This run uses the ASAP7 PDK with modified .lib files. The gates' delay, capacitance and power values were changed, so the results differ from those of the original ASAP7. The other PDK files (.lef, .gds, wire RC) are unchanged.

--- config.mk ---
export PLATFORM = asap7
export DESIGN_NAME = fsb8_target_flat
export DESIGN_NICKNAME = d
export VERILOG_FILES = /design/src/rtl/fsb8_target_if.sv /design/src/rtl/fsb8_target.sv /design/src/flat_wrapper.sv
export SDC_FILE = /design/constraint.sdc
export NUM_CORES = 1
export LEC_CHECK = 0
export BUFFER_PORTS_ARGS = -buffer_cell BUFx2_ASAP7_75t_R
export CAP_MARGIN = 0
export CORE_MARGIN = 2
export CORE_UTILIZATION = 50
export CORNER = TC
export CTS_CLUSTER_DIAMETER = 50
export DETAILED_ROUTE_END_ITERATION = 16
export GPL_ROUTABILITY_DRIVEN = 0
export PLACE_DENSITY = 0.79
export SYNTH_ARGS = -nofsm -noshare
export SYNTH_HDL_FRONTEND = slang
export SYNTH_SLANG_ARGS = --single-unit
export TC_NLDM_LIB_FILES = /design/modified/asap7sc7p5t_AO_RVT_TT_nldm_211120.lib /design/modified/asap7sc7p5t_INVBUF_RVT_TT_nldm_220122.lib /design/modified/asap7sc7p5t_OA_RVT_TT_nldm_211120.lib /design/modified/asap7sc7p5t_SIMPLE_RVT_TT_nldm_211120.lib /design/modified/asap7sc7p5t_SEQ_RVT_TT_nldm_220123.lib
--- constraint.sdc ---
# times in ps, capacitances in fF
create_clock -name clk -period 580 [get_ports clk]
set_input_delay 58 -clock clk [delete_from_list [all_inputs] [get_ports clk]]
set_output_delay 58 -clock clk [all_outputs]
set_load 3 [all_outputs]
--- src/rtl/fsb8_target_if.sv ---
// FSB8 target-side signal bundle: bus pins plus the local req/ack port.
// The slave modport is the target's view; master is the bus/memory side.
interface fsb8_target_if;
   logic        ale_n, cs_n, cmd_n, typ, wr_n;
   logic [7:0]  AD_in, AAH8, AD_out;
   logic        ADdir, rdy_n, irq_n;
   logic [31:0] m_addr;
   logic [7:0]  m_wdata, m_rdata;
   logic        m_we, m_req, m_ack, dev_irq;

   modport slave (
      input  ale_n, cs_n, cmd_n, typ, wr_n, AD_in, AAH8, m_ack, m_rdata, dev_irq,
      output AD_out, ADdir, rdy_n, irq_n, m_addr, m_wdata, m_we, m_req
   );

   modport master (
      output ale_n, cs_n, cmd_n, typ, wr_n, AD_in, AAH8, m_ack, m_rdata, dev_irq,
      input  AD_out, ADdir, rdy_n, irq_n, m_addr, m_wdata, m_we, m_req
   );
endinterface

--- src/rtl/fsb8_target.sv ---
// FSB8 bus target: decodes the two address phases, matches a base/mask window
// and turns each beat into a single-byte req/ack request on the local port.
module fsb8_target #(
   parameter bit          PAE_ENABLE = 1'b1,
   parameter logic [31:0] BASE_ADDR  = 32'h0000_0000,
   parameter logic [31:0] BASE_MASK  = 32'hFFF0_0000
) (
   input logic          clk,
   input logic          rst_n,
   fsb8_target_if.slave bus
);

   typedef enum logic [2:0] {IDLE, ADDR2, DATA, REQ, RDY, WAITEND, ABORT} state_t;

   state_t      state;
   logic [31:0] addr;
   logic        wr_q, typ_q, irq_s;
   logic [1:0]  beat;
   logic [31:0] a_full;
   logic        hit;

   // Full address as it will look once phase 2 is latched; decoded in ADDR2.
   assign a_full = {(PAE_ENABLE ? bus.AAH8 : 8'h00), bus.AD_in, addr[15:0]};
   assign hit    = ((a_full & BASE_MASK) == (BASE_ADDR & BASE_MASK));

   always_ff @(posedge clk or negedge rst_n) begin
      if (!rst_n) begin
         state       <= IDLE;
         addr        <= '0;
         wr_q        <= 1'b1;
         typ_q       <= 1'b0;
         beat        <= '0;
         irq_s       <= 1'b1;
         bus.irq_n   <= 1'b1;
         bus.AD_out  <= '0;
         bus.ADdir   <= 1'b0;
         bus.rdy_n   <= 1'b1;
         bus.m_addr  <= '0;
         bus.m_wdata <= '0;
         bus.m_we    <= 1'b0;
         bus.m_req   <= 1'b0;
      end else begin
         irq_s     <= ~bus.dev_irq;
         bus.irq_n <= irq_s;
         case (state)
            IDLE: begin
               if (!bus.ale_n && !bus.cs_n && bus.cmd_n) begin
                  addr[15:0] <= {bus.AAH8, bus.AD_in};
                  wr_q       <= bus.wr_n;
                  typ_q      <= bus.typ;
                  state      <= ADDR2;
               end
            end
            ADDR2: begin
               if (bus.cs_n) state <= IDLE;
               else if (!bus.ale_n) begin
                  addr[31:16] <= a_full[31:16];
                  beat        <= '0;
                  state       <= hit ? DATA : WAITEND;
               end else state <= WAITEND;
            end
            DATA: begin
               if (bus.cs_n) state <= IDLE;
               else begin
                  if (!wr_q) bus.m_wdata <= bus.AD_in;
                  bus.m_addr <= {addr[31:2], addr[1:0] + beat};
                  bus.m_req  <= 1'b1;
                  bus.m_we   <= ~wr_q;
                  state      <= REQ;
               end
            end
            REQ: begin
               // An ack that coincides with cs_n rising completes the handshake;
               // the data is simply dropped.
               if (bus.m_ack) begin
                  bus.m_req <= 1'b0;
                  bus.m_we  <= 1'b0;
                  if (bus.cs_n) state <= IDLE;
                  else begin
                     if (wr_q) bus.AD_out <= bus.m_rdata;
                     bus.rdy_n <= 1'b0;
                     bus.ADdir <= wr_q;
                     state     <= RDY;
                  end
               end else if (bus.cs_n) state <= ABORT;
            end
            RDY: begin
               bus.rdy_n <= 1'b1;
               bus.ADdir <= 1'b0;
               if (bus.cs_n) state <= IDLE;
               else if (typ_q && beat != 2'd3) begin
                  beat  <= beat + 2'd1;
                  state <= DATA;
               end else state <= WAITEND;
            end
            WAITEND: begin
               bus.ADdir <= 1'b0;
               if (bus.cs_n) state <= IDLE;
            end
            ABORT: begin
               if (bus.m_ack) begin
                  bus.m_req <= 1'b0;
                  bus.m_we  <= 1'b0;
                  state     <= IDLE;
               end
            end
            default: state <= IDLE;
         endcase
      end
   end

endmodule

--- src/flat_wrapper.sv ---
// flat-port wrapper written by rule: the top's interface ports become plain ports
module fsb8_target_flat 
#(
   parameter bit          PAE_ENABLE = 1'b1,
   parameter logic [31:0] BASE_ADDR  = 32'h0000_0000,
   parameter logic [31:0] BASE_MASK  = 32'hFFF0_0000
)
  (clk, rst_n, bus_ale_n, bus_cs_n, bus_cmd_n, bus_typ, bus_wr_n, bus_AD_in, bus_AAH8, bus_m_ack, bus_m_rdata, bus_dev_irq, bus_AD_out, bus_ADdir, bus_rdy_n, bus_irq_n, bus_m_addr, bus_m_wdata, bus_m_we, bus_m_req);
  fsb8_target_if bus_i ();
  input logic clk;
  input logic rst_n;
  input wire logic [$bits(bus_i.ale_n)-1:0] bus_ale_n;
  input wire logic [$bits(bus_i.cs_n)-1:0] bus_cs_n;
  input wire logic [$bits(bus_i.cmd_n)-1:0] bus_cmd_n;
  input wire logic [$bits(bus_i.typ)-1:0] bus_typ;
  input wire logic [$bits(bus_i.wr_n)-1:0] bus_wr_n;
  input wire logic [$bits(bus_i.AD_in)-1:0] bus_AD_in;
  input wire logic [$bits(bus_i.AAH8)-1:0] bus_AAH8;
  input wire logic [$bits(bus_i.m_ack)-1:0] bus_m_ack;
  input wire logic [$bits(bus_i.m_rdata)-1:0] bus_m_rdata;
  input wire logic [$bits(bus_i.dev_irq)-1:0] bus_dev_irq;
  output wire logic [$bits(bus_i.AD_out)-1:0] bus_AD_out;
  output wire logic [$bits(bus_i.ADdir)-1:0] bus_ADdir;
  output wire logic [$bits(bus_i.rdy_n)-1:0] bus_rdy_n;
  output wire logic [$bits(bus_i.irq_n)-1:0] bus_irq_n;
  output wire logic [$bits(bus_i.m_addr)-1:0] bus_m_addr;
  output wire logic [$bits(bus_i.m_wdata)-1:0] bus_m_wdata;
  output wire logic [$bits(bus_i.m_we)-1:0] bus_m_we;
  output wire logic [$bits(bus_i.m_req)-1:0] bus_m_req;
  assign bus_i.ale_n = bus_ale_n;
  assign bus_i.cs_n = bus_cs_n;
  assign bus_i.cmd_n = bus_cmd_n;
  assign bus_i.typ = bus_typ;
  assign bus_i.wr_n = bus_wr_n;
  assign bus_i.AD_in = bus_AD_in;
  assign bus_i.AAH8 = bus_AAH8;
  assign bus_i.m_ack = bus_m_ack;
  assign bus_i.m_rdata = bus_m_rdata;
  assign bus_i.dev_irq = bus_dev_irq;
  assign bus_AD_out = bus_i.AD_out;
  assign bus_ADdir = bus_i.ADdir;
  assign bus_rdy_n = bus_i.rdy_n;
  assign bus_irq_n = bus_i.irq_n;
  assign bus_m_addr = bus_i.m_addr;
  assign bus_m_wdata = bus_i.m_wdata;
  assign bus_m_we = bus_i.m_we;
  assign bus_m_req = bus_i.m_req;
  fsb8_target #(.PAE_ENABLE(PAE_ENABLE), .BASE_ADDR(BASE_ADDR), .BASE_MASK(BASE_MASK)) u_core (.clk(clk), .rst_n(rst_n), .bus(bus_i));
endmodule
--- asap7_excerpts/config.mk ---
# Some lines of asap7/config.mk
# The design's config.mk overrides what is set with ?=.
export DONT_USE_CELLS          = *x1p*_ASAP7* *xp*_ASAP7*
export DONT_USE_CELLS          += SDF* ICG*
export IO_PLACER_H             ?= M4
export IO_PLACER_V             ?= M5
export MIN_ROUTING_LAYER       ?= M2
export MIN_CLK_ROUTING_LAYER   ?= M4
export MAX_ROUTING_LAYER       ?= M7
--- asap7_excerpts/tech.lef ---
# Some lines of asap7/lef/asap7_tech_1x_201209.lef
LAYER M2
  TYPE ROUTING ;
  DIRECTION HORIZONTAL ;
  WIDTH 0.018 ;
  PITCH 0.045 0.036 ;
END M2
LAYER M3
  TYPE ROUTING ;
  DIRECTION VERTICAL ;
  PITCH 0.036 ;
  WIDTH 0.018 ;
END M3
LAYER M4
  TYPE ROUTING ;
  DIRECTION HORIZONTAL ;
  PITCH 0.048 ;
  WIDTH 0.024 ;
END M4
LAYER M5
  TYPE ROUTING ;
  DIRECTION VERTICAL ;
  PITCH 0.048 ;
  WIDTH 0.024 ;
END M5
LAYER M6
  TYPE ROUTING ;
  DIRECTION HORIZONTAL ;
  PITCH 0.064 ;
  WIDTH 0.032 ;
END M6
LAYER M7
  TYPE ROUTING ;
  DIRECTION VERTICAL ;
  PITCH 0.064 ;
  WIDTH 0.032 ;
  TYPE ROUTING ;
  DIRECTION VERTICAL ;
END M7
# Some lines of asap7/lef/asap7sc7p5t_28_R_1x_220121a.lef
SITE asap7sc7p5t
  CLASS CORE ;
  SIZE 0.054 BY 0.270 ;
END asap7sc7p5t
--- asap7_excerpts/setRC.tcl ---
# Some lines of asap7/setRC.tcl
# kohm/um and fF/um, for estimates until the routed wires are extracted.
set_layer_rc -layer M2 -resistance 4.62311E-02 -capacitance 1.84542E-01
set_layer_rc -layer M3 -resistance 3.63251E-02 -capacitance 1.53955E-01
set_layer_rc -layer M4 -resistance 2.03083E-02 -capacitance 1.89434E-01
set_layer_rc -layer M5 -resistance 1.93005E-02 -capacitance 1.71593E-01
set_layer_rc -layer M6 -resistance 1.18619E-02 -capacitance 1.76146E-01
set_layer_rc -layer M7 -resistance 1.25311E-02 -capacitance 1.47030E-01
set_wire_rc -signal -resistance 3.23151E-02 -capacitance 1.73323E-01
set_wire_rc -clock -resistance 5.13971E-02 -capacitance 1.44549E-01
--- asap7_excerpts/modified/cells.lib ---
/* Modified .lib (not the original ASAP7 values) */
/* An excerpt, not the whole library; the values are the modified ones that the flow read. Cells:
   for some kinds of gate, the type with the most instances after synthesis of run 1. It also covers
   part of the worst setup path after synthesis of run 1. Delay tables are given for some arcs of
   that path, cut to the rows and columns near its slews and loads. Where several tables fit an
   arc's edges, the slowest sets its delay; tables that set no delay on this path are left out. The
   other tables are samples, cut to their first index points. All files have the units and
   conditions of the first. Everything else is left out. */
/* /design/modified/asap7sc7p5t_AO_RVT_TT_nldm_211120.lib (modified) */
library (asap7sc7p5t_AO_RVT_TT_nldm_211120) {
  delay_model : table_lookup;
  capacitive_load_unit (1,ff);
  leakage_power_unit : "1pW";
  time_unit : "1ps";
  voltage_unit : "1V";
  nom_voltage : 0.7;
  lu_table_template (delay_template_7x7_x1) {
    variable_1 : input_net_transition;
    variable_2 : total_output_net_capacitance;
  }
  cell (AO21x1_ASAP7_75t_R) {
    area : 0.08748;
    leakage_power () {
      value : 196.559;
    }
    pin (Y) {
      direction : output;
      function : "(A1 * A2) + (B)";
      timing () {
        related_pin : "A1";
        timing_sense : positive_unate;
        timing_type : combinational;
        cell_rise (delay_template_7x7_x1) {
          index_1 ("5, 10, 20");
          index_2 ("0.72, 1.44, 2.88");
          values ( \
            "22.2136, 26.5736, 34.4961", \
            "23.6896, 28.0475, 35.9627", \
            "26.4009, 30.7634, 38.6947" \
          );
        }
      }
    }
    pin (A1) {
      direction : input;
      capacitance : 0.478181;
      rise_capacitance : 0.478181;
      fall_capacitance : 0.470832;
    }
    pin (A2) {
      direction : input;
      capacitance : 0.490217;
      rise_capacitance : 0.490217;
      fall_capacitance : 0.489865;
    }
    pin (B) {
      direction : input;
      capacitance : 0.490834;
      rise_capacitance : 0.485479;
      fall_capacitance : 0.490834;
    }
  }
}
/* /design/modified/asap7sc7p5t_INVBUF_RVT_TT_nldm_220122.lib (modified) */
library (asap7sc7p5t_INVBUF_RVT_TT_nldm_211120) {
  lu_table_template (delay_template_7x7_x1) {
    variable_1 : input_net_transition;
    variable_2 : total_output_net_capacitance;
  }
  cell (BUFx2_ASAP7_75t_R) {
    area : 0.0729;
    leakage_power () {
      value : 369.714;
    }
    pin (Y) {
      direction : output;
      function : "A";
    }
    pin (A) {
      direction : input;
      capacitance : 0.587707;
      rise_capacitance : 0.587707;
      fall_capacitance : 0.587653;
    }
  }
  cell (BUFx3_ASAP7_75t_R) {
    area : 0.08748;
    pin (Y) {
      direction : output;
      function : "A";
      timing () {
        related_pin : "A";
        timing_sense : positive_unate;
        timing_type : combinational;
        cell_fall (delay_template_7x7_x1) {
          index_1 ("40, 80");
          index_2 ("5.76, 11.52");
          values ( \
            "64.3615, 76.8856", \
            "81.1451, 94.0977" \
          );
        }
      }
    }
    pin (A) {
      direction : input;
      capacitance : 0.692549;
      rise_capacitance : 0.692549;
      fall_capacitance : 0.692523;
    }
  }
  cell (INVx1_ASAP7_75t_R) {
    area : 0.04374;
    leakage_power () {
      value : 101.806;
    }
    pin (Y) {
      direction : output;
      function : "!A";
      timing () {
        related_pin : "A";
        timing_sense : negative_unate;
        timing_type : combinational;
        cell_rise (delay_template_7x7_x1) {
          index_1 ("40, 80");
          index_2 ("0.72, 1.44, 2.88");
          values ( \
            "27.7711, 36.6365, 49.9779", \
            "37.3183, 49.7782, 68.571" \
          );
        }
      }
    }
    pin (A) {
      direction : input;
      capacitance : 0.551736;
      rise_capacitance : 0.551736;
      fall_capacitance : 0.551486;
    }
  }
}
/* /design/modified/asap7sc7p5t_OA_RVT_TT_nldm_211120.lib (modified) */
library (asap7sc7p5t_OA_RVT_TT_nldm_211120) {
  lu_table_template (delay_template_7x7_x1) {
    variable_1 : input_net_transition;
    variable_2 : total_output_net_capacitance;
  }
  power_lut_template (power_template_7x7_x1) {
    variable_1 : input_transition_time;
    variable_2 : total_output_net_capacitance;
  }
  cell (OA21x2_ASAP7_75t_R) {
    area : 0.10206;
    leakage_power () {
      value : 444.555;
    }
    pin (Y) {
      direction : output;
      function : "(A1 * B) + (A2 * B)";
      timing () {
        related_pin : "B";
        timing_sense : positive_unate;
        timing_type : combinational;
        when : "(A1 * !A2)";
        cell_rise (delay_template_7x7_x1) {
          index_1 ("20, 40");
          index_2 ("1.44, 2.88, 5.76");
          values ( \
            "47.4369, 54.3367, 66.3337", \
            "55.075, 62.0586, 74.1607" \
          );
        }
      }
      internal_power () {
        related_pin : "B";
        when : "(!A1 * A2)";
        rise_power (power_template_7x7_x1) {
          index_1 ("5, 10, 20");
          index_2 ("1.44, 2.88");
          values ( \
            "0.132157, 0.138543", \
            "0.129339, 0.135533", \
            "0.126155, 0.129023" \
          );
        }
      }
    }
    pin (A1) {
      direction : input;
      capacitance : 0.521403;
      rise_capacitance : 0.514316;
      fall_capacitance : 0.521403;
    }
    pin (A2) {
      direction : input;
      capacitance : 0.549798;
      rise_capacitance : 0.548889;
      fall_capacitance : 0.549798;
    }
    pin (B) {
      direction : input;
      capacitance : 0.538295;
      rise_capacitance : 0.538295;
      fall_capacitance : 0.531204;
    }
  }
}
/* /design/modified/asap7sc7p5t_SIMPLE_RVT_TT_nldm_211120.lib (modified) */
library (asap7sc7p5t_SIMPLE_RVT_TT_nldm_211120) {
  lu_table_template (delay_template_7x7_x1) {
    variable_1 : input_net_transition;
    variable_2 : total_output_net_capacitance;
  }
  power_lut_template (power_template_7x7_x1) {
    variable_1 : input_transition_time;
    variable_2 : total_output_net_capacitance;
  }
  cell (AND3x1_ASAP7_75t_R) {
    area : 0.08748;
    leakage_power () {
      value : 189.429;
    }
    pin (Y) {
      direction : output;
      function : "(A * B * C)";
    }
    pin (A) {
      direction : input;
      capacitance : 0.666423;
      rise_capacitance : 0.665685;
      fall_capacitance : 0.666423;
    }
    pin (B) {
      direction : input;
      capacitance : 0.624907;
      rise_capacitance : 0.624907;
      fall_capacitance : 0.611444;
    }
    pin (C) {
      direction : input;
      capacitance : 0.624088;
      rise_capacitance : 0.624088;
      fall_capacitance : 0.609383;
    }
  }
  cell (AND4x1_ASAP7_75t_R) {
    area : 0.10206;
    pin (Y) {
      direction : output;
      function : "(A * B * C * D)";
      timing () {
        related_pin : "B";
        timing_sense : positive_unate;
        timing_type : combinational;
        cell_rise (delay_template_7x7_x1) {
          index_1 ("40, 80");
          index_2 ("1.44, 2.88");
          values ( \
            "78.4635, 91.9738", \
            "91.2776, 105.514" \
          );
        }
      }
    }
    pin (A) {
      direction : input;
      capacitance : 0.671921;
      rise_capacitance : 0.670613;
      fall_capacitance : 0.671921;
    }
    pin (B) {
      direction : input;
      capacitance : 0.624349;
      rise_capacitance : 0.624349;
      fall_capacitance : 0.611521;
    }
    pin (C) {
      direction : input;
      capacitance : 0.620714;
      rise_capacitance : 0.620714;
      fall_capacitance : 0.605782;
    }
    pin (D) {
      direction : input;
      capacitance : 0.64159;
      rise_capacitance : 0.64159;
      fall_capacitance : 0.626926;
    }
  }
  cell (NAND2x1_ASAP7_75t_R) {
    area : 0.08748;
    leakage_power () {
      value : 165.136;
    }
    pin (Y) {
      direction : output;
      function : "(!A) + (!B)";
      timing () {
        related_pin : "B";
        timing_sense : negative_unate;
        timing_type : combinational;
        cell_fall (delay_template_7x7_x1) {
          index_1 ("40, 80");
          index_2 ("2.88, 5.76, 11.52");
          values ( \
            "36.604, 51.7524, 77.9493", \
            "47.4322, 68.0207, 99.2368" \
          );
        }
      }
      internal_power () {
        related_pin : "B";
        rise_power (power_template_7x7_x1) {
          index_1 ("5, 10");
          index_2 ("0.72, 1.44, 2.88");
          values ( \
            "0.242369, 0.25201, 0.259819", \
            "0.232834, 0.240388, 0.249125" \
          );
        }
      }
    }
    pin (A) {
      direction : input;
      capacitance : 0.841656;
      rise_capacitance : 0.841656;
      fall_capacitance : 0.810875;
    }
    pin (B) {
      direction : input;
      capacitance : 0.841781;
      rise_capacitance : 0.840517;
      fall_capacitance : 0.841781;
    }
  }
  cell (NOR2x1_ASAP7_75t_R) {
    area : 0.08748;
    leakage_power () {
      value : 115.709;
    }
    pin (Y) {
      direction : output;
      function : "(!A * !B)";
      timing () {
        related_pin : "A";
        timing_sense : negative_unate;
        timing_type : combinational;
        cell_rise (delay_template_7x7_x1) {
          index_1 ("5, 10");
          index_2 ("0.72, 1.44, 2.88");
          values ( \
            "14.529, 18.9211, 27.5735", \
            "16.8828, 21.3095, 30.007" \
          );
        }
      }
    }
    pin (A) {
      direction : input;
      capacitance : 1.21165;
      rise_capacitance : 1.16613;
      fall_capacitance : 1.21165;
    }
    pin (B) {
      direction : input;
      capacitance : 1.23079;
      rise_capacitance : 1.23079;
      fall_capacitance : 1.2278;
    }
  }
  cell (OR3x1_ASAP7_75t_R) {
    area : 0.08748;
    leakage_power () {
      value : 188.682;
    }
    pin (Y) {
      direction : output;
      function : "(A) + (B) + (C)";
      timing () {
        related_pin : "A";
        timing_sense : positive_unate;
        timing_type : combinational;
        cell_rise (delay_template_7x7_x1) {
          index_1 ("5, 10, 20");
          index_2 ("0.72, 1.44, 2.88");
          values ( \
            "23.4163, 28.8024, 39.038", \
            "26.3655, 31.7414, 41.9932", \
            "31.4255, 36.8144, 47.0775" \
          );
        }
      }
    }
    pin (A) {
      direction : input;
      capacitance : 0.668405;
      rise_capacitance : 0.668405;
      fall_capacitance : 0.666036;
    }
    pin (B) {
      direction : input;
      capacitance : 0.62496;
      rise_capacitance : 0.61217;
      fall_capacitance : 0.62496;
    }
    pin (C) {
      direction : input;
      capacitance : 0.625283;
      rise_capacitance : 0.611299;
      fall_capacitance : 0.625283;
    }
  }
  cell (TIEHIx1_ASAP7_75t_R) {
    area : 0.04374;
    leakage_power () {
      value : 1.26264;
    }
    pin (H) {
      direction : output;
      function : "1";
    }
  }
  cell (XNOR2x2_ASAP7_75t_R) {
    area : 0.16038;
    leakage_power () {
      value : 383.19;
    }
    pin (Y) {
      direction : output;
      function : "(A * B) + (!A * !B)";
      timing () {
        related_pin : "A";
        timing_sense : positive_unate;
        timing_type : combinational;
        when : "B";
        cell_rise (delay_template_7x7_x1) {
          index_1 ("5, 10");
          index_2 ("1.44, 2.88");
          values ( \
            "25.6957, 30.0322", \
            "27.0505, 31.3865" \
          );
        }
      }
    }
    pin (A) {
      direction : input;
      capacitance : 0.87539;
      rise_capacitance : 0.871554;
      fall_capacitance : 0.87539;
    }
    pin (B) {
      direction : input;
      capacitance : 0.846313;
      rise_capacitance : 0.846313;
      fall_capacitance : 0.752193;
    }
  }
}
/* /design/modified/asap7sc7p5t_SEQ_RVT_TT_nldm_220123.lib (modified) */
library (asap7sc7p5t_SEQ_RVT_TT_nldm_220123) {
  lu_table_template (delay_template_7x7) {
    variable_1 : input_net_transition;
    variable_2 : total_output_net_capacitance;
  }
  power_lut_template (passive_power_template_7x1) {
    variable_1 : input_transition_time;
  }
  cell (DFFASRHQNx1_ASAP7_75t_R) {
    area : 0.37908;
    leakage_power () {
      value : 574.224;
    }
    pin (QN) {
      direction : output;
      function : "IQN";
      timing () {
        related_pin : "CLK";
        timing_sense : non_unate;
        timing_type : rising_edge;
        cell_fall (delay_template_7x7) {
          index_1 ("5, 10, 20");
          index_2 ("1.44, 2.88");
          values ( \
            "91.2688, 105.529", \
            "93.9769, 108.244", \
            "99.2505, 113.521" \
          );
        }
      }
    }
    pin (CLK) {
      direction : input;
      capacitance : 0.402722;
      rise_capacitance : 0.402722;
      fall_capacitance : 0.401154;
      internal_power () {
        when : "(!D * !RESETN * !SETN * !QN)";
        rise_power (passive_power_template_7x1) {
          index_1 ("5, 10, 20");
          values ( \
            "0.288375, 0.285237, 0.279966" \
          );
        }
      }
    }
    pin (D) {
      direction : input;
      capacitance : 0.488661;
      rise_capacitance : 0.488661;
      fall_capacitance : 0.486117;
    }
    pin (RESETN) {
      direction : input;
      capacitance : 0.643617;
      rise_capacitance : 0.643617;
      fall_capacitance : 0.641472;
    }
    pin (SETN) {
      direction : input;
      capacitance : 0.939122;
      rise_capacitance : 0.937199;
      fall_capacitance : 0.939122;
    }
    ff (IQN,IQNN) {
      clear : "!SETN";
      clocked_on : "CLK";
      next_state : "!D";
      preset : "!RESETN";
    }
  }
}
(results with the modified .lib)
Yosys cells after proc, flatten, opt, wreduce, memory -nomap -nowiden
Index checks and enable logic that the tools add are counted.
Word-level totals
  register bits after elaboration: 93
  input bits: 33
  output and inout port bits: 53
Operators by class
  add/sub/neg operators: 2
  equality and inequality tests: 19
  muxes and demuxes: 29
  bitwise logic cells: 4
  reductions and logical operators: 23
Operators by type and width (count)
  3-bit 2-to-1 mux: 11
  32-bit zero test: 1
  3-bit one-hot mux with 7 select lines: 1
  2-bit != test, second input constant: 9
  3-bit AND reduction: 5
  2-bit 2-to-1 mux: 5
  3-bit equality test, second input constant: 3
  1-bit one-hot mux with 2 select lines: 4
  4-bit AND reduction: 2
  2-bit nonzero test: 4
  1-bit 2-to-1 mux: 7
  3-bit by 2-bit equality test with 1-bit output, second input constant: 2
  2-bit by 1-bit != test with 1-bit output, second input constant: 3
  5-bit AND reduction: 1
  1-bit NOT: 4
  2-bit one-hot mux with 2 select lines: 1
  2-bit AND reduction: 2
  2-bit OR reduction: 2
  3-bit by 1-bit equality test with 1-bit output, second input constant: 1
  1-bit logical AND: 3
  3-bit zero test: 1
  3-bit != test, second input constant: 1
  2-bit by 1-bit adder with 2-bit output, second input constant: 1
  2-bit adder: 1
  1-bit zero test: 2

Longest topological paths before layout
Gate-level depths: netlist of run 1.
  word-level depth: 5
  mapped depth: 7
  depth with buffers taken out: 5

Least setup slack after synthesis of run 1
OpenSTA, ideal clock, no wires.
  path type: register to register
  start point: register u_core.state[0]
  end point: register u_core.addr[16]
  setup time: 41.6 ps
  data arrival time: 456.5 ps
  required time: 538.4 ps
  setup slack: 81.9 ps
  stages on the path, launching flop included: 7
  buffers on the path: 1
  clock period less this slack: 498.1 ps
  path through: DFFASRHQNx1 -> INVx1 -> AND4x1 -> NAND2x1 -> BUFx3 -> NAND2x1 -> OA21x2
Between the ends
  word-level cells in the longest chain between the ends: 2
RTL lines
  start, declared: line fsb8_target.sv:15  | state_t state;
  start signal, assigned: line fsb8_target.sv:59  | state <= hit ? DATA : WAITEND;
  3-bit by 1-bit equality test with 1-bit output: line fsb8_target.sv:45  | case (state)
  3-bit AND reduction (no line)
  end signal, assigned: line fsb8_target.sv:57  | addr[31:16] <= a_full[31:16];
  end, declared: line fsb8_target.sv:16  | logic [31:0] addr;
Every way passes these cells.
A chain may end at the register's enable or synchronous reset.

Final worst setup path of run 1
  start point: register u_core.state[1]
  end point: register, netlist name u_core.bus.m_wdata[2]
Between the ends
  word-level cells in the longest chain between the ends: 2
RTL lines (line)
  3-bit by 2-bit equality test with 1-bit output: fsb8_target.sv:45
  3-bit AND reduction (no line)
Every way passes these cells.

Use of the excerpt's cells after synthesis of run 1
Cells by type
  DFFASRHQNx1: count 93, area 35.254 um2
  INVx1: count 63, area 2.756 um2
  OA21x2: count 53, area 5.409 um2
  NAND2x1: count 50, area 4.374 um2
  AO21x1: count 31, area 2.712 um2
  NOR2x1: count 29, area 2.537 um2
  AND3x1: count 12, area 1.050 um2
  BUFx2: count 10, area 0.729 um2
  OR3x1: count 9, area 0.787 um2
  BUFx3: count 5, area 0.437 um2
  AND4x1: count 4, area 0.408 um2
  XNOR2x2: count 2, area 0.321 um2
  TIEHIx1: count 1, area 0.044 um2
  types not in the excerpt (15): count 45, area 5.365 um2
  all cells: count 407, area 62.184 um2

Slew, load and delay along the worst setup path after synthesis of run 1
OpenSTA, ideal clock, no wires.
Start of the path
  path type: register to register
  clock arrival at the launching flip-flop: 0.0 ps
Arc by arc
  DFFASRHQNx1: pins CLK->QN, edge in and out rise->fall, input transition 0.0 ps, fanout 5, load 2.85 fF, arc delay 102.6 ps
  INVx1: pins A->Y, edge in and out fall->rise, input transition 59.6 ps, fanout 4, load 2.45 fF, arc delay 54.3 ps
  AND4x1: pins B->Y, edge in and out rise->rise, input transition 63.6 ps, fanout 2, load 2.01 fF, arc delay 91.6 ps
  NAND2x1: pins B->Y, edge in and out rise->fall, input transition 52.6 ps, fanout 7, load 4.86 fF, arc delay 51.6 ps
  BUFx3: pins A->Y, edge in and out fall->fall, input transition 65.5 ps, fanout 10, load 8.42 fF, arc delay 80.9 ps
  NAND2x1: pins B->Y, edge in and out fall->rise, input transition 46.5 ps, fanout 1, load 0.54 fF, arc delay 27.7 ps
  OA21x2: pins B->Y, edge in and out rise->rise, input transition 32.9 ps, fanout 1, load 0.49 fF, arc delay 47.8 ps
At the end point
  data arrival time: 456.5 ps
  required time: 538.4 ps
  setup slack: 81.9 ps

(results with the modified .lib)
==> results, run 1 <==
- The flow ran to the end, and the final reports show no timing, DRC or antenna violations.
- The placeable core region is 120 µm².
- The average footprint of a synthesized cell is 0.153 µm².
- The clock insertion delay at the later pin of the skew report is 130 ps.
- Using the TritonRoute via totals, the vias-per-cell ratio works out to 6.08.
- The startpoint class of the critical path is a flop.
- The transition time at the pin with the least slew margin is 209 ps.
- The library cell used most frequently in the layout, excluding fill and tap cells, is BUFx2_ASAP7_75t_R.
- Once the floorplan was initialized, standard cells occupied 52.0% of the core.
- Yosys attributes the largest share of cell area to DFFASRHQNx1_ASAP7_75t_R (57%), OA21x2_ASAP7_75t_R (8.7%), NAND2x1_ASAP7_75t_R (7.0%).
- The max-slew violation count is 0.
- Setup violations remaining at the end of the flow were counted as 0.
- The synthesized design spends more area on one cell type than any other, namely DFFASRHQNx1_ASAP7_75t_R.
- The net total in the final layout is 674.
- The top flip-flop cell by instance count after synthesis is DFFASRHQNx1_ASAP7_75t_R.
- The arrival time of data at the critical path endpoint is between 600 and 700 ps.
- The clock edge transition at the registers on the reported setup and hold paths is 45 ps.
- The fill cell instance count of the final layout is approximately 630.
- The setup clock skew after layout is about 8.7 ps.
- In this run the most critical hold path is launched from bus_AD_in[7].
- The hold-critical path depth is 3.
- The worst register-to-register path ends at u_core.bus.m_wdata[2].
- The final worst setup slack is around 60 ps.
- Counting every sink on the clock net gives 93.
- The number of antenna cells inserted is 0.
- The number of buffers inserted by port buffering is 85.
- The number of hold-slack violations in the final timing report came to 0.
- Leaving out fill and tap cells, the most frequent cells in the layout are BUFx2_ASAP7_75t_R (139), DFFASRHQNx1_ASAP7_75t_R (93), TIEHIx1_ASAP7_75t_R (93).
- The minimum clock period after layout is between 500 and 600 ps.
- The floorplan step set the die width to 15.2 µm.
- Summed over all layers, the routed wires come to around 1.3 mm.
- The average detailed-routed wire length per instance is 1.78 µm.
- The largest individual stage delay along the critical path comes from the cell DFFASRHQNx1_ASAP7_75t_R.
- Summing every instance area after synthesis gives 62.2 µm².
- For this run, the number of Yosys warnings is 1.
- The synthesized flop and latch total is 93.
- For the final routed database, the setup TNS stands at 0 ps.
- The clock tree root driver cell is BUFx4_ASAP7_75t_R.
- The path type of the worst min-delay path is in -> reg.
- The peak clock frequency supported by timing is 1930 MHz.
- The overall via count from detail_route is 4417.
- The largest fanout on the critical path is 70.
- Detailed placement ended at an HPWL of 941 µm.
- In this run the number of H-tree levels came out at 3.
- The remaining number of nets flagged by the antenna check after routing is 0.
- In the final layout, the share of cells above drive strength 1 is about two fifths.
- The worst setup path is captured at a flop.
- The number of optimization iterations in the first detailed-route pass is 3.
- The startpoint-to-endpoint class of the critical path is reg -> reg.
- For flop-to-flop paths, the worst setup slack is 61 ps.
- The number of setup buffers added after CTS is 0.
- In this design, the stage delay of the slowest critical-path cell is 111 ps.
- The share of Yosys cell area claimed by the top area cell type is 56.7%.
- Of the synthesized area, sequential elements account for 56.7%.
- Setup repair after global routing left no endpoint under its margin.
- The tool flagged a number of max-cap violations equal to 0.
- The maximum vdd ir drop is 0.00535 V.
- The number of standard-cell rows in the floorplan is 40.
- The path with the worst hold slack has its endpoint at u_core.addr[7].
- The remaining global-route overflow is 0.
- In the synthesized netlist the async set-or-reset flop fraction comes to 100%.
- The distinct cell type count of the synthesized netlist is 28.
- The leakage power of the design is 114 nW.
- The required time reported for the critical path endpoint is 684 ps.
- The worst setup slack before clock tree synthesis is 68.9 ps.
- Headroom to the max-slew limit came out at 34.6%.
- The startpoint of the lowest-slack register-to-register path is u_core.state[1].
- The first routing iteration left about 120 violations.
- For this design the top-level I/O count stands at 86.
- In this run, CTS created clock tree buffers numbering 9.
- The maximum number of buffers from clock root to sink is 2.
- The synthesized instance count is 407.
- The first global-routing pass estimated 2.07 mm of wire.
- TritonCTS built the clock tree.
- The area enclosed by the die boundary is 230 µm².
- Walking the worst path, the cells encountered are INVx1 -> AND4x1 -> BUFx6f -> AND3x1 -> AO21x1.
- The post-detailed-route DRC marker count is 0.
- From bottom edge to top edge, the die measures 15.2 µm.
- The cell area power density is 11000 nW/µm².
- The final period utilization is 89.5%.
- The hold buffer count at cts is 55.
- For this run, the total global-route usage over all layers was measured as 6.89%.
- Compared with the post-synthesis result, the final layout area differs by 27.5%.
- The number of global-route vias before repair is 4079.
- The maximum number of pins on one net before global-route repair is 71.
- The number of cells on the worst reg-to-reg path is 5.
## routing by layer
layer | GRT usage [%] | routed length (µm)
M7 | 0 | 0
M6 | 0 | 0
M5 | 2.64 | 66
M4 | 2.05 | 126
M3 | 14.2 | 654
M2 | 14.8 | 443
## worst max path at each step
stage                     slack [ps]                    end             from  cells after the start
after floorplan                   82        u_core.addr[16]  u_core.state[0]                      6
after global placement            76        u_core.state[1]  u_core.state[0]                      6
after detailed placement          69        u_core.state[1]  u_core.state[0]                      6
after CTS                         66        u_core.state[1]  u_core.state[0]                      6
after global routing              46  u_core.bus.m_wdata[2]  u_core.state[1]                      5
final                             61  u_core.bus.m_wdata[2]  u_core.state[1]                      5
## cell type report
class / instances / area, µm² / share of cell area, %
clock buffer: 13 / 1.39 / 1.75
clock inverter: 3 / 0.204 / 0.257
inverter: 65 / 2.97 / 3.75
multi-input combinational: 228 / 21.7 / 27.3
sequential: 93 / 35.3 / 44.5
tap: 80 / 2.33 / 2.94
tie: 93 / 4.07 / 5.13
timing repair buffer: 151 / 11.4 / 14.4
## cell families after synthesis
group | synth area share [%]
AO/OA/AOI/OAI | 16.9
XOR/XNOR | 0.516
buffers and inverters | 8.39
flip-flops | 56.7
other | 0.0703
AND/OR/NAND/NOR | 17.4
## Yosys cell counts (2+ instances only)
library cell             instances
DFFASRHQNx1_ASAP7_75t_R         93
BUFx12f_ASAP7_75t_R              3
OAI21x1_ASAP7_75t_R              4
OA21x2_ASAP7_75t_R              53
AND4x1_ASAP7_75t_R               4
XNOR2x2_ASAP7_75t_R              2
OA211x2_ASAP7_75t_R              4
NOR2x1_ASAP7_75t_R              29
BUFx6f_ASAP7_75t_R               2
AO21x2_ASAP7_75t_R              10
AO21x1_ASAP7_75t_R              31
NAND2x1_ASAP7_75t_R             50
INVx1_ASAP7_75t_R               63
BUFx3_ASAP7_75t_R                5
OAI22x1_ASAP7_75t_R              2
OR4x1_ASAP7_75t_R                6
BUFx2_ASAP7_75t_R               10
OR3x1_ASAP7_75t_R                9
AND3x1_ASAP7_75t_R              12
AND2x2_ASAP7_75t_R               7
## report_power, final
group / total [W] / switching [W] / internal, W
sequential: 0.000400 / 0.0000575 / 0.000342
clock: 0.0000977 / 0.0000560 / 0.0000418
combinational: 0.000371 / 0.000191 / 0.000180
## per-stage QoR
stage          utilization [%]  hold WS, ps  cells  power (W)  area (µm²)
2_1_floorplan                -         16.1    499   0.000685        66.2
3_3_place_gp              61.5         78.2    654   0.000768        73.5
3_5_place_dp              61.5         81.0    654   0.000774        73.5
4_1_cts                   66.3         1.45    725   0.000873        79.2
5_1_grt                   66.3       0.0162    726   0.000901        79.3
6_report                  66.3         3.69    726   0.000869        79.3
## state kept, by name, indices dropped and copies added, names as in the netlist
name,count
u_core.addr,32
u_core.typ_q,1
u_core.bus.ADdir,1
u_core.bus.m_req,1
u_core.bus.m_wdata,8
u_core.bus.m_we,1
u_core.bus.irq_n,1
u_core.irq_s,1
u_core.beat,2
u_core.state,3
u_core.wr_q,1
u_core.bus.m_addr,32
u_core.bus.AD_out,8
u_core.bus.rdy_n,1
## worst max-delay path, delay by kind of cell (launching register included)
| kind | cells | cell delay [ps] |
|---|---|---|
| AO/OA/AOI/OAI | 1 | 26 |
| buffers and inverters | 2 | 146 |
| flip-flops | 1 | 111 |
| AND/OR/NAND/NOR | 2 | 173 |
Note: power is estimated with default switching activity, not from simulation.
==> inputs of run 2 (changes only) <==
- CORE_UTILIZATION: 50 -> 35
- PLACE_DENSITY: 0.79 -> 0.63
- clock period: 580 -> 450 ps (I/O delays scaled with it)
(results with the modified .lib)
==> run 2 against run 1 <==
The flow now finishes with violations (negative setup slack). Critical path depth grew 2. Core utilization shrank 17 points. Final cell count up 8.1%. Sequential power rose by 30%. Via count up 6.0%. Largest power group is now combinational logic.
==> results, run 2 (same netlist as run 1, synthesis figures left out) <==
- The maximum number of pins on one net before global-route repair is 38 (-46%).
- The cell area power density is 13800 nW/µm² (+26%).
- The max-slew violation count is 0 (unchanged).
- The number of I/O pins came to 86 (unchanged).
- The placeable core region is 171 µm² (+43%).
- The launching instance or port of the critical path is u_core.state[0].
- The count of maximum capacitance violations is 0 (unchanged).
- The tightest min-delay check is of the in -> reg type.
- The minimum clock period after layout came to 496 ps (-23.0 ps).
- The maximum vdd ir drop was 0.00295 V (-45%).
- The final worst setup slack is -46.3 ps (-107 ps).
- The transition time at the pin with the least slew margin is 179 ps (-30.1 ps).
- The number of buffers added by the clock tree synthesis step is 9 (unchanged).
- The post-route M2 wirelength is 560 µm (+26%).
- The clock insertion delay at the later pin of the skew report is 132 ps (+2 ps).
- The detailed placer's ending HPWL is 1.01 mm (+7.4%).
- The startpoint of the lowest-slack register-to-register path is u_core.state[0].
- The wire length of the first global-routing pass is 2.35 mm (+13%).
- Leaving out fill and tap cells, the most frequent cell in the layout is BUFx2_ASAP7_75t_R.
- The area of all placed cells without fillers is 84.6 µm² (+6.7%).
- The capture point of the worst path is u_core.addr[25].
- The total placed instance area is 76.5 µm² (+4.0%).
- The number of levels the H-tree was split into came to 3 (unchanged).
- The average detailed-routed wire length per instance is 1.87 µm (+5.3%).
- The count of buffering cells on the critical path with inverters included was 3 (+1).
- Walking the worst path, the cells encountered are BUFx3 -> INVx3 -> AND4x2 -> NAND2x2 -> BUFx6f -> NAND2x1 -> OA21x2.
- The worst setup slack before clock tree synthesis is -50.1 ps (-119 ps).
- The number of antenna cells inserted is 0 (unchanged).
- The arrival time of data at the critical path endpoint is 600 ps (-24 ps).
- The final period utilization is 110% (+21 points).
- The startpoint-to-endpoint class of the critical path is reg -> reg.
- The maximum number of buffers from clock root to sink was 2 (unchanged).
- The end of the worst register-to-register path is u_core.addr[25].
- The fraction of layout cells with a size suffix above 1 is 43.5% (+5.3 points).
- The first-iteration detailed-routing DRC count is 108 (-6.9%).
- The cell count after placement was 689 (+5.4%).
- The clock edge transition at the registers on the reported setup and hold paths came to 46 ps (about the same).
- The number of sinks on the clock net is 93 (unchanged).
- The number of global-route vias before repair was 4421 (+8.4%).
- The width of the die is 17.3 µm (+14%).
- The worst setup path is launched from a flop.
- The area enclosed by the die boundary is 300 µm² (+31%).
- Signal routing reaches up to M5.
- The largest individual stage delay along the critical path comes from the cell DFFASRHQNx1_ASAP7_75t_R.
- The flow ran to the end, but the final reports show violations.
- The cell class contributing the biggest share of worst-path delay is simple AND/OR/NAND/NOR gates.
- The internal reg-to-reg setup slack is -46 ps (-107 ps).
- The number of buffers inserted by port buffering is 85 (unchanged).
- The remaining max-slew budget at the tightest pin came to 44.0% (+9.4 points).
- The CTS tree is built.
- The post-route non-filler standard cell count came to 785 (+8.1%).
- The number of hold-slack violations in the final timing report was 0 (unchanged).
- The net total in the final layout is 717 (+6.4%).
- The clock tree root driver cell is BUFx4_ASAP7_75t_R.
- The total detailed-routing wirelength is 1.47 mm (+14%).
- The top cell types in the final layout, fill and taps aside, are BUFx2_ASAP7_75t_R (157), DFFASRHQNx1_ASAP7_75t_R (93), TIEHIx1_ASAP7_75t_R (93).
- The total number of cells along the worst setup path is 7 (+2).
- The number of vias per cell was 5.96 (-2.0%).
- The peak clock frequency supported by timing is 2010 MHz (+4.6%).
- The overall via count from detail_route was 4682 (+6.0%).
- The starting density of the core is 36.3% (-16 points).
- The overall die height came to 17.3 µm (+14%).
- The number of optimization iterations in the first detailed-route pass is 4 (+1).
- The area growth from synthesis to final layout is 36.1%.
- The leakage power of the design came to 134 nW (+17%).
- The worst slack on hold paths is 11.8 ps (+8.08 ps).
- The remaining global-route overflow is 0 (unchanged).
- The largest incremental delay on the critical path was 119 ps (+8 ps).
- The required time reported for the critical path endpoint came to 553 ps (-131 ps).
- Setup repair after global routing could not meet its margin everywhere.
- The largest registers in the layout are u_core.addr: 32 flops, u_core.bus.m_addr: 32 flops.
- The setup clock skew after layout is 8.15 ps (-0.507 ps).
- The number of cells on the worst reg-to-reg path is 7 (+2).
- The routed length on M4 is 134 µm (+6.3%).
- The largest fanout on the critical path was 11 (-84%).
- The total global routing track utilization is 6.07% (-0.82 points).
- The total of endpoints with negative setup slack in the final report was 86 (+86).
- The final reports fail on negative setup slack.
- The overall power of the completed layout is 0.00117 W (+34%).
- The length of routed M3 wiring is 726 µm (+11%).
- The post-detailed-route DRC marker count is 0 (unchanged).
- The number of standard-cell rows in the floorplan is 48 (+20%).
- The endpoint class of the critical path is a flop.
- The remaining number of nets flagged by the antenna check after routing is 0 (unchanged).
run 2: what timing repair did:
action,4_1_cts,5_1_grt
setup buffers,3,0
hold endpoints to repair,91,3
gates cloned,5,0
pin swaps,8,2
hold buffers,69,3
endpoints found under the setup margin,77,90
run 2: worst min path at each step:
stage / end / slack [ps] / start / cells after the start
6_report: u_core.bus.m_wdata[2] / 12 / bus_AD_in[2] / 4
5_1_grt: u_core.bus.m_wdata[2] / 4 / bus_AD_in[2] / 4
3_3_place_gp: u_core.irq_s / 69 / bus_dev_irq / 2
3_5_place_dp: u_core.irq_s / 70 / bus_dev_irq / 2
2_1_floorplan: u_core.bus.irq_n / 3 / rst_n / 0
4_1_cts: u_core.bus.m_wdata[3] / 0.1 / bus_AD_in[3] / 4
run 2: power by group:
part	leakage (nW)	internal, W	switching [W]	total, W
clock	4.84	0.0000528	0.0000736	0.000126
combinational	95.5	0.000261	0.000259	0.000521
sequential	33.8	0.000442	0.0000770	0.000519
run 2: per-layer routing:
metal / GRT usage (%) / vias up
M1: - / 1759
M2: 13.3 / 2606
M3: 12.3 / 269
M4: 2.16 / 48
M5: 1.80 / 0
M6: 0 / 0
M7: 0 / -
run 2: layout make-up:
| type | count | area, µm² |
|---|---|---|
| Clock buffer | 13 | 1.39 |
| Multi-Input combinational cell | 230 | 22.3 |
| Tap cell | 96 | 2.80 |
| Timing Repair Buffer | 192 | 15.5 |
| Inverter | 65 | 3.05 |
| Sequential cell | 93 | 35.3 |
| Tie cell | 93 | 4.07 |
| Clock inverter | 3 | 0.190 |
| Fill cell | 856 | 86.8 |
run 2: through the flow:
stage	utilization, %	TNS [ps]
floorplan	-	-159
global placement	44.6	-547
detailed placement	44.6	-613
CTS	49.2	-1904
global route	49.4	-3222
finish	49.4	-2239
run 2: worst register-to-register path, delay by kind of cell, from the launching register on:
family	cells	stage delay [ps]
AND/OR/NAND/NOR	3	152
buffers and inverters	3	147
AO/OA/AOI/OAI	1	50
flip-flops	1	119
==> inputs of run 3 (changes only) <==
- PLACE_DENSITY: 0.63 -> 0.52
- clock period: 450 -> 625 ps (I/O delays scaled with it)
(results with the modified .lib)
==> run 3 against run 2 <==
The flow now finishes without violations. Sequential share of layout area increased by 2.8 points. Core utilization fell by 3.1 points. Largest power group is now registers. Register-to-register slack better by 140 ps. Critical endpoint is now u_core.bus.m_wdata[2]. Clock skew shrank 1.2 ps. Global-route usage fell by 0.68 points.
==> results, run 3 (same netlist as run 1, synthesis figures left out) <==
- The run finished with clean final reports.
- Setup repair after global routing left no endpoint under its margin.
- The number of levels the H-tree was split into is 3 (unchanged).
- Leaving out fill and tap cells, the most frequent cells in the layout are BUFx2_ASAP7_75t_R (140), DFFASRHQNx1_ASAP7_75t_R (93), TIEHIx1_ASAP7_75t_R (93).
- The largest fanout on the critical path was 51 (+40).
- The arrival time of data at the critical path endpoint came to 635 ps (+36 ps).
- The largest incremental delay on the critical path came to 169 ps (+50 ps).
- The peak clock frequency supported by timing is 1880 MHz (-6.8%).
- The clock edge transition at the registers on the reported setup and hold paths is 43 ps (-4 ps).
- The clock network fraction of total power is 10.7% (about the same).
- The worst slack on hold paths was 11.6 ps (-0.143 ps).
- The footprint of the multi-input gates came to 21.7 µm² (-3.0%).
- The fill cell instance count of the final layout is 921 (+7.6%).
- The commonest non-fill, non-tap cell in the layout is BUFx2_ASAP7_75t_R.
- The wire length of the first global-routing pass is 2.08 mm (-12%).
- STA classifies the critical path startpoint as a flop.
- The number of buffers inserted by port buffering is 85 (unchanged).
- The overall power of the completed layout is 0.000794 W (-32%).
- The number of antenna cells inserted came to 0 (unchanged).
- The internal power consumption is 0.000518 W (-31%).
- The clock tree root driver cell is BUFx4_ASAP7_75t_R.
- The remaining global-route overflow was 0 (unchanged).
- The startpoint-to-endpoint class of the critical path is reg -> reg.
- The post-route non-filler standard cell count is 738 (-6.0%).
- The path class of the tightest hold or removal check is in -> reg.
- The net total in the final layout is 672 (-6.3%).
- The endpoint class of the critical path is a flop.
- The maximum vdd ir drop is 0.00174 V (-41%).
- The total detailed-routing wirelength was 1.33 mm (-9.7%).
- The remaining max-slew budget at the tightest pin was 40.8% (-3.2 points).
- The detailed placer's ending HPWL is 945 µm (-6.5%).
- The placeable core region is 171 µm² (unchanged).
- The total global routing track utilization came to 5.39% (-0.68 points).
- The leakage power of the design is 113 nW (-16%).
- The proportion of total power due to net switching is 34.7% (-0.45 points).
- The clock insertion delay at the later pin of the skew report is 130 ps (-2 ps).
- The width of the die was 17.3 µm (unchanged).
- Once the clock tree was built, the resizer swapped 0 gates to a different size.
- The count of maximum capacitance violations was 0 (unchanged).
- The cell count after placement is 668 (-3.0%).
- The number of I/O pins came to 86 (unchanged).
- The area enclosed by the die boundary is 300 µm² (unchanged).
- The first-iteration detailed-routing DRC count was 95 (-12%).
- The maximum number of pins on one net before global-route repair is 52 (+37%).
- The hold buffer count at cts was 51 (-26%).
- The number of buffers added by the clock tree synthesis step is 9 (unchanged).
- The transition time at the pin with the least slew margin came to 189 ps (+10.2 ps).
- The combinational group share of total power was 42.6% (-2.1 points).
- The number of global-route vias before repair is 3904 (-12%).
- The post-CTS setup buffer count came to 0 (-3).
- The number of hold-slack violations in the final timing report was 0 (unchanged).
- The CTS tree is built.
- The average detailed-routed wire length per instance is 1.80 µm (-4.0%).
- The max-slew violation count is 0 (unchanged).
- The number of standard-cell rows in the floorplan is 48 (unchanged).
- The final period utilization is 85.2% (-25 points).
- The total of endpoints with negative setup slack in the final report is 0 (-100%).
- The overall via count from detail_route is 4221 (-9.8%).
- The starting density of the core is 36.3% (unchanged).
- The area growth from synthesis to final layout is 27.6%.
- The overall die height is 17.3 µm (unchanged).
- The sum of negative setup slack is 0 ps (+2239 ps).
- The area of all sequential standard cells is 35.3 µm² (unchanged).
- In the final layout, the registers with the most flip-flops are u_core.addr: 32 flops, u_core.bus.m_addr: 32 flops.
- The fraction of layout cells with a size suffix above 1 is 37.9% (-5.7 points).
- The signal on the critical path passes through AND4x1 -> BUFx6f -> AND3x1 -> AO21x1.
- The number of vias per cell is 5.72 (-4.1%).
- The remaining number of nets flagged by the antenna check after routing is 0 (unchanged).
- The maximum number of buffers from clock root to sink was 2 (unchanged).
- The number of optimization iterations in the first detailed-route pass is 3 (-1).
- The switching power total was 0.000276 W (-33%).
- The required time reported for the critical path endpoint was 728 ps (+174 ps).
- The post-detailed-route DRC marker count is 0 (unchanged).
- On the critical path, the stage with the largest delay is an instance of DFFASRHQNx1_ASAP7_75t_R.
- The setup clock skew after layout was 6.93 ps (-1.22 ps).
- The portion of total power attributed to sequential cells is 46.7% (+2.2 points).
- The minimum clock period after layout is 532 ps (+36.1 ps).
- The cell area power density is 10000 nW/µm² (-27%).
- The number of sinks on the clock net is 93 (unchanged).
==> run 3: worst paths after layout <==
path	start	end	slack, ps	depth (start not counted)
worst max-delay path	u_core.state[2]	u_core.bus.m_wdata[2]	93	4
worst min-delay path	bus_AD_in[4]	u_core.addr[4]	12	3
worst max register to register	u_core.state[2]	u_core.bus.m_wdata[2]	93	4
worst min register to register	u_core.irq_s	u_core.bus.irq_n	78	1
max in group asynchronous	rst_n	u_core.addr[13]	432	4
min in group asynchronous	rst_n	u_core.addr[16]	15	3
==> run 3: worst max-delay path, delay by kind of cell, from the launching register on <==
family / cells / cell delay (ps)
AO/OA/AOI/OAI: 1 / 27
AND/OR/NAND/NOR: 2 / 200
flip-flops: 1 / 169
buffers and inverters: 1 / 95
==> run 3: power groups by stage <==
stage,registers [W],clock network (W),logic [W]
2_1_floorplan,0.000370,0,0.000266
3_3_place_gp,0.000379,0,0.000335
3_5_place_dp,0.000379,0,0.000336
4_1_cts,0.000371,0.0000887,0.000343
5_1_grt,0.000376,0.0000938,0.000359
6_report,0.000371,0.0000850,0.000338
==> run 3: metal layers <==
layer / up-vias / wire, µm / track usage [%] / share of wire, %
M1: 1665 / - / - / -
M2: 2306 / 528 / 12.0 / 40
M3: 196 / 631 / 10.4 / 48
M4: 54 / 113 / 2.28 / 8.5
M5: 0 / 53 / 1.81 / 4.0
M6: 0 / 0 / 0 / 0
M7: - / 0 / 0 / 0
==> run 3: metrics by stage <==
step	utilization (%)	setup slack, ps	cell area (µm²)
finish	46.3	92.6	79.3
global route	46.3	78.0	79.3
CTS	46.1	94.0	79.0
detailed placement	43.1	101	73.9
global placement	43.1	104	73.9
floorplan	-	127	66.2
==> run 3: area by class of cell <==
class | count | area share (%)
flip-flops and latches | 93 | 44.4
multi-input cells | 228 | 27.3
repair buffers | 149 | 14.1
tie cells | 93 | 5.13
inverters | 65 | 3.75
well taps | 96 | 3.53
clock buffers | 12 | 1.60
clock inverters | 2 | 0.147
